## config.mk

```make
export PLATFORM = asap7
export DESIGN_NAME = read_bus_pipe
export DESIGN_NICKNAME = d
export VERILOG_FILES = /design/src/rtl/read_bus_pipe.sv
export SDC_FILE = /design/constraint.sdc
export NUM_CORES = 1
export LEC_CHECK = 0
export ABC_AREA = 1
export BUFFER_PORTS_ARGS = -buffer_cell BUFx2_ASAP7_75t_R
export CAP_MARGIN = 20
export CORE_MARGIN = 1
export CORE_UTILIZATION = 45
export CORNER = BC
export CTS_BUF_LIST = BUFx4_ASAP7_75t_R BUFx8_ASAP7_75t_R
export DETAILED_ROUTE_END_ITERATION = 8
export GPL_ROUTABILITY_DRIVEN = 0
export HOLD_SLACK_MARGIN = 3.0
export PLACE_DENSITY = 0.85
export SYNTH_ARGS = -nofsm -noshare
export SYNTH_HDL_FRONTEND = slang
export SYNTH_SLANG_ARGS = --single-unit
```

## constraint.sdc

```tcl
# times in ps, capacitances in fF
create_clock -name clock -period 190 [get_ports clock]
set_input_delay 38 -clock clock [delete_from_list [all_inputs] [get_ports clock]]
set_output_delay 38 -clock clock [all_outputs]
set_load 1 [all_outputs]
```

## src/rtl/read_bus_pipe.sv

```systemverilog
// Registered read-bus selector: picks one of N_SRC sources by enable code behind a
// single valid/ready output register. Optional even parity output under READ_BUS_PARITY_EN.
module read_bus_pipe #(
    parameter int DW    = 32,
    parameter int N_SRC = 6,
    parameter int SELW  = 3,
    parameter int CNTW  = 16
) (
    input  logic                  clock,
    input  logic                  reset,
    input  logic [N_SRC*DW-1:0]   src_flat,
    input  logic [SELW-1:0]       bus_en,
    input  logic                  in_valid,
    output logic                  in_ready,
    output logic [DW-1:0]         bus_out,
    output logic                  out_valid,
    input  logic                  out_ready,
    output logic                  sel_err,
`ifdef READ_BUS_PARITY_EN
    output logic                  bus_par,
`endif
    output logic [CNTW-1:0]       xfer_cnt
);

    localparam logic [SELW-1:0] MAX_CODE = SELW'(N_SRC);

    logic [DW-1:0]   dec_data;
    logic            dec_err;

    logic [DW-1:0]   bus_out_q,   bus_out_d;
    logic            out_valid_q, out_valid_d;
    logic            sel_err_q,   sel_err_d;
    logic [CNTW-1:0] xfer_cnt_q,  xfer_cnt_d;
`ifdef READ_BUS_PARITY_EN
    logic            bus_par_q,   bus_par_d;
`endif

    logic accept;
    logic drain;

    // Code c in 1..N_SRC selects source c-1; 0 and out-of-range codes drive zero.
    always_comb begin
        // NOTE: every always_comb output gets a default first so no latch is inferred.
        dec_data = '0;
        dec_err  = 1'b0;
        for (int k = 0; k < N_SRC; k++) begin
            if (bus_en == SELW'(k + 1)) begin
                dec_data = src_flat[k*DW +: DW];
            end
        end
        if (bus_en > MAX_CODE) begin
            dec_err = 1'b1;
        end
    end

    assign in_ready = !out_valid_q || out_ready;
    assign accept   = in_valid && in_ready;
    assign drain    = out_valid_q && out_ready;

    always_comb begin
        bus_out_d   = bus_out_q;
        out_valid_d = out_valid_q;
        sel_err_d   = sel_err_q;
        xfer_cnt_d  = xfer_cnt_q;
`ifdef READ_BUS_PARITY_EN
        bus_par_d   = bus_par_q;
`endif
        // A load takes priority over a drain so back-to-back transfers leave no bubble.
        if (accept) begin
            bus_out_d   = dec_data;
            sel_err_d   = dec_err;
            out_valid_d = 1'b1;
`ifdef READ_BUS_PARITY_EN
            bus_par_d   = ^dec_data;
`endif
        end else if (drain) begin
            out_valid_d = 1'b0;
        end
        if (drain) begin
            xfer_cnt_d = xfer_cnt_q + CNTW'(1);
        end
    end

    always_ff @(posedge clock) begin
        // NOTE: sequential state uses non-blocking assignments only.
        if (reset) begin
            bus_out_q   <= '0;
            out_valid_q <= 1'b0;
            sel_err_q   <= 1'b0;
            xfer_cnt_q  <= '0;
`ifdef READ_BUS_PARITY_EN
            bus_par_q   <= 1'b0;
`endif
        end else begin
            bus_out_q   <= bus_out_d;
            out_valid_q <= out_valid_d;
            sel_err_q   <= sel_err_d;
            xfer_cnt_q  <= xfer_cnt_d;
`ifdef READ_BUS_PARITY_EN
            bus_par_q   <= bus_par_d;
`endif
        end
    end

    assign bus_out   = bus_out_q;
    assign out_valid = out_valid_q;
    assign sel_err   = sel_err_q;
    assign xfer_cnt  = xfer_cnt_q;
`ifdef READ_BUS_PARITY_EN
    assign bus_par   = bus_par_q;
`endif

endmodule

```

==> summary.md <==
| Metric | Value |
|---|---|
| Slew Limit Headroom | 0.718 |
| Skew final | 2.02 ps |
| Ports | 250 |
| Worst-Margin Slew | 90.4 ps |
| Synthesis-to-finish area growth | 36.1% |
| Fin util | 0.635 |
| Via/cell ratio | 6.73 |
| CTS buffer count | 5 |
| Routed WL | 1650 um |
| Worst-case reg-to-reg path depth | 8 |
| H-tree depth | 2 |
| Crit Path Class | flop to flop |
| Critical path launch point type | flop |
| Worst Path Required | 226 ps |
| CP endpoint kind | flop |
| Fillers | 657 |
| Largest net degree at the start of global routing | 38 |
| Syn Area/Cell | 0.120 sq um |
| Worst-path fanout max | 5 |
| Setup_tns | 0 ps |
| M2 wire length | 528 um |
| Post-route DRC violation count | 0 |
| Synthesized flop and latch total | 50 |
| Synthesized area | 55.8 sq um |
| First-pass GRT wire length | 2620 um |
| Critical path, cell by cell | NOR2x2 > NAND2x2 > NOR2x2 > NAND2x2 > NOR2x2 > NAND2x2 > NAND2x2 > NOR2x2 |
| Power density over the cells | 13000 nW/um^2 |
| CTS Buffer Depth | 2 |
| Row count | 40 |
| Sequential area share after synthesis | 0.261 |
| Total Routing Usage GR | 0.116 |
| Critical path arrival | 212 ps |
| Drt pass-1 iters | 4 |
| Die Wd | 13.1 um |
| DRC marker count from the first detailed-route iteration | 51 |
| Status | complete, no violations |
| Post-route ant nets | 0 |
| Max Cap Viol | 0 |
| Layout cell share with drive strength beyond 1 | 0.457 |
| Synth top area share | 0.261 |
| Sink Count | 50 |
| Die height | 13.1 um |
| Clock latency on the worst-skew pair | 43 ps |
| VDD IR-drop max | 8.17 mV |
| WL M3 | 723 um |
| Vias in the first global route | 5449 |
| Synth top area cells | DFFHQNx1, NAND2x1, AOI221x1 |
| Post-CTS Setup Bufs | 0 |
| Yosys warning total | 1 |
| Final Slew Violations | 0 |
| Post-layout min period | 176 ps |
| Clock transition at path regs | 24 ps |
| CTS root buffer | BUFx4 |
| CTS Hold Bufs | 0 |
| Initial Utilization | 0.467 |
| RSZ-0062 raised after global routing | no |
| Layout Nets | 905 |
| Crit path largest cell delay | 51 ps |
| Slowest stage cell, crit path | DFFHQNx1 |
| Via count | 5299 |
| Hold Fails Final Rpt | 0 |
| Synth Net Count | 665 |
| # setup viols final | 0 |
| LEAKAGE | 45.6 nW |
| Fmax | 5690 MHz |
| Port Buffers | 249 |
| Worst min path class | primary input to flop |
| DP HPWL | 1390 um |
| CTS resizes | 0 |
| Largest area contributor in the netlist | DFFHQNx1 |
| CTS tree | built |
| Period utilization | 0.924 |
| Placeable Area | 120 sq um |
| Area of the die | 173 sq um |
| Yosys cell types | 29 |
| M4 wire length | 241 um |
| Cells after Synth | 466 |
| DR WL/cell | 2.10 um |
| Worst hold stages | 3 |
| Overflow left after global routing | 0 |
| Antenna Cells | 0 |
-- flip-flops by register name, summed over array words and instances (netlist names) --
| name | flops |
|---|---|
| bus_out | 32 |
| out_valid | 1 |
| xfer_cnt | 16 |
| sel_err | 1 |
-- synthesized netlist by cell type --
master / number
AND3x1: 37
INVx2: 6
AND2x2: 15
AOI22x1: 10
NOR3x2: 2
AO21x1: 37
INVx4: 1
OAI21x1: 2
AOI21x1: 35
BUFx6f: 5
BUFx2: 14
NOR2x2: 7
DFFHQNx1: 50
AOI211x1: 5
BUFx4f: 2
BUFx3: 11
NOR3x1: 2
NAND2x1: 94
AO22x1: 1
OA21x2: 7
AOI221x1: 26
AND4x1: 22
OA211x2: 1
NOR2x1: 9
AND3x2: 2
NAND2x2: 7
INVx1: 52
INVx3: 2
NAND3x1: 2
-- cell usage in the layout, fill, tap and decap left out --
cell	netlist	routed
AND3x1	37	37
OA21x2	7	7
OAI21x1	2	2
AOI211x1	5	5
AND2x2	15	15
INVx2	6	6
AND3x2	2	2
BUFx4	0	7
NOR3x1	2	2
NOR2x2	7	7
AO21x1	37	37
DFFHQNx1	50	50
NAND2x2	7	7
BUFx2	14	249
AND4x1	22	22
OA211x2	1	1
INVx4	1	1
BUFx3	11	9
NOR3x2	2	2
AO22x1	1	1
NAND2x1	94	94
AOI22x1	10	10
BUFx6f	5	7
INVx1	52	52
NOR2x1	9	9
NAND3x1	2	2
AOI21x1	35	35
INVx3	2	3
AOI221x1	26	26
-- final timing paths --
kind,start,to,slack (ps)
hold reg to reg,xfer_cnt[11],xfer_cnt[11],37
setup / recovery,xfer_cnt[4],xfer_cnt[10],14
hold / removal,src_flat[103],bus_out[7],6
setup reg to reg,xfer_cnt[4],xfer_cnt[10],14
-- critical path: cells and delay by family, from the launching register on --
kind | cells | cell delay [ps]
flip-flops | 1 | 51
AND/OR/NAND/NOR | 8 | 114
-- final cells by class --
type | count | area, sq um | area share
inverters | 61 | 2.86 | 0.0376
repair buffers | 265 | 20.0 | 0.263
well taps | 80 | 2.33 | 0.0307
clock inverters | 1 | 0.0729 | 0.000960
flip-flops and latches | 50 | 14.6 | 0.192
clock buffers | 7 | 0.714 | 0.00941
multi-input cells | 323 | 35.4 | 0.467
-- cell families (layout without fill, tap and decap cells) --
group,after synthesis,after routing,synth area share
simple gates,199,199,0.345
buf+inv,93,334,0.104
flops,50,50,0.261
compound gates,124,124,0.289
-- layer usage --
layer | GRT usage | vias up | share of wire
M7 | 0 | - | 0
M6 | 0 | 0 | 0
M5 | 0.0655 | 0 | 0.097
M4 | 0.0673 | 156 | 0.15
M3 | 0.213 | 432 | 0.44
M2 | 0.226 | 2647 | 0.32
M1 | - | 2064 | -
-- power by group --
group	switching, mW	internal (mW)	total, mW
clock network	0.130	0.0913	0.221
registers	0.0140	0.423	0.437
logic	0.160	0.166	0.326
-- through the flow --
| stage | total power, mW | hold WS, ps | worst slack (ps) | instances | area [sq um] |
|---|---|---|---|---|---|
| final | 0.984 | 5.81 | 14.4 | 787 | 75.9 |
| after floorplan | 0.629 | 35.2 | 20.8 | 466 | 55.8 |
| after CTS | 0.988 | 6.38 | 13.8 | 787 | 75.9 |
| after global placement | 0.775 | 35.9 | 14.8 | 779 | 75.2 |
| after detailed placement | 0.779 | 37.4 | 10.9 | 779 | 75.2 |
| after global routing | 1.01 | 5.74 | 7.10 | 787 | 75.9 |
Note: power is estimated with default switching activity, not from simulation.
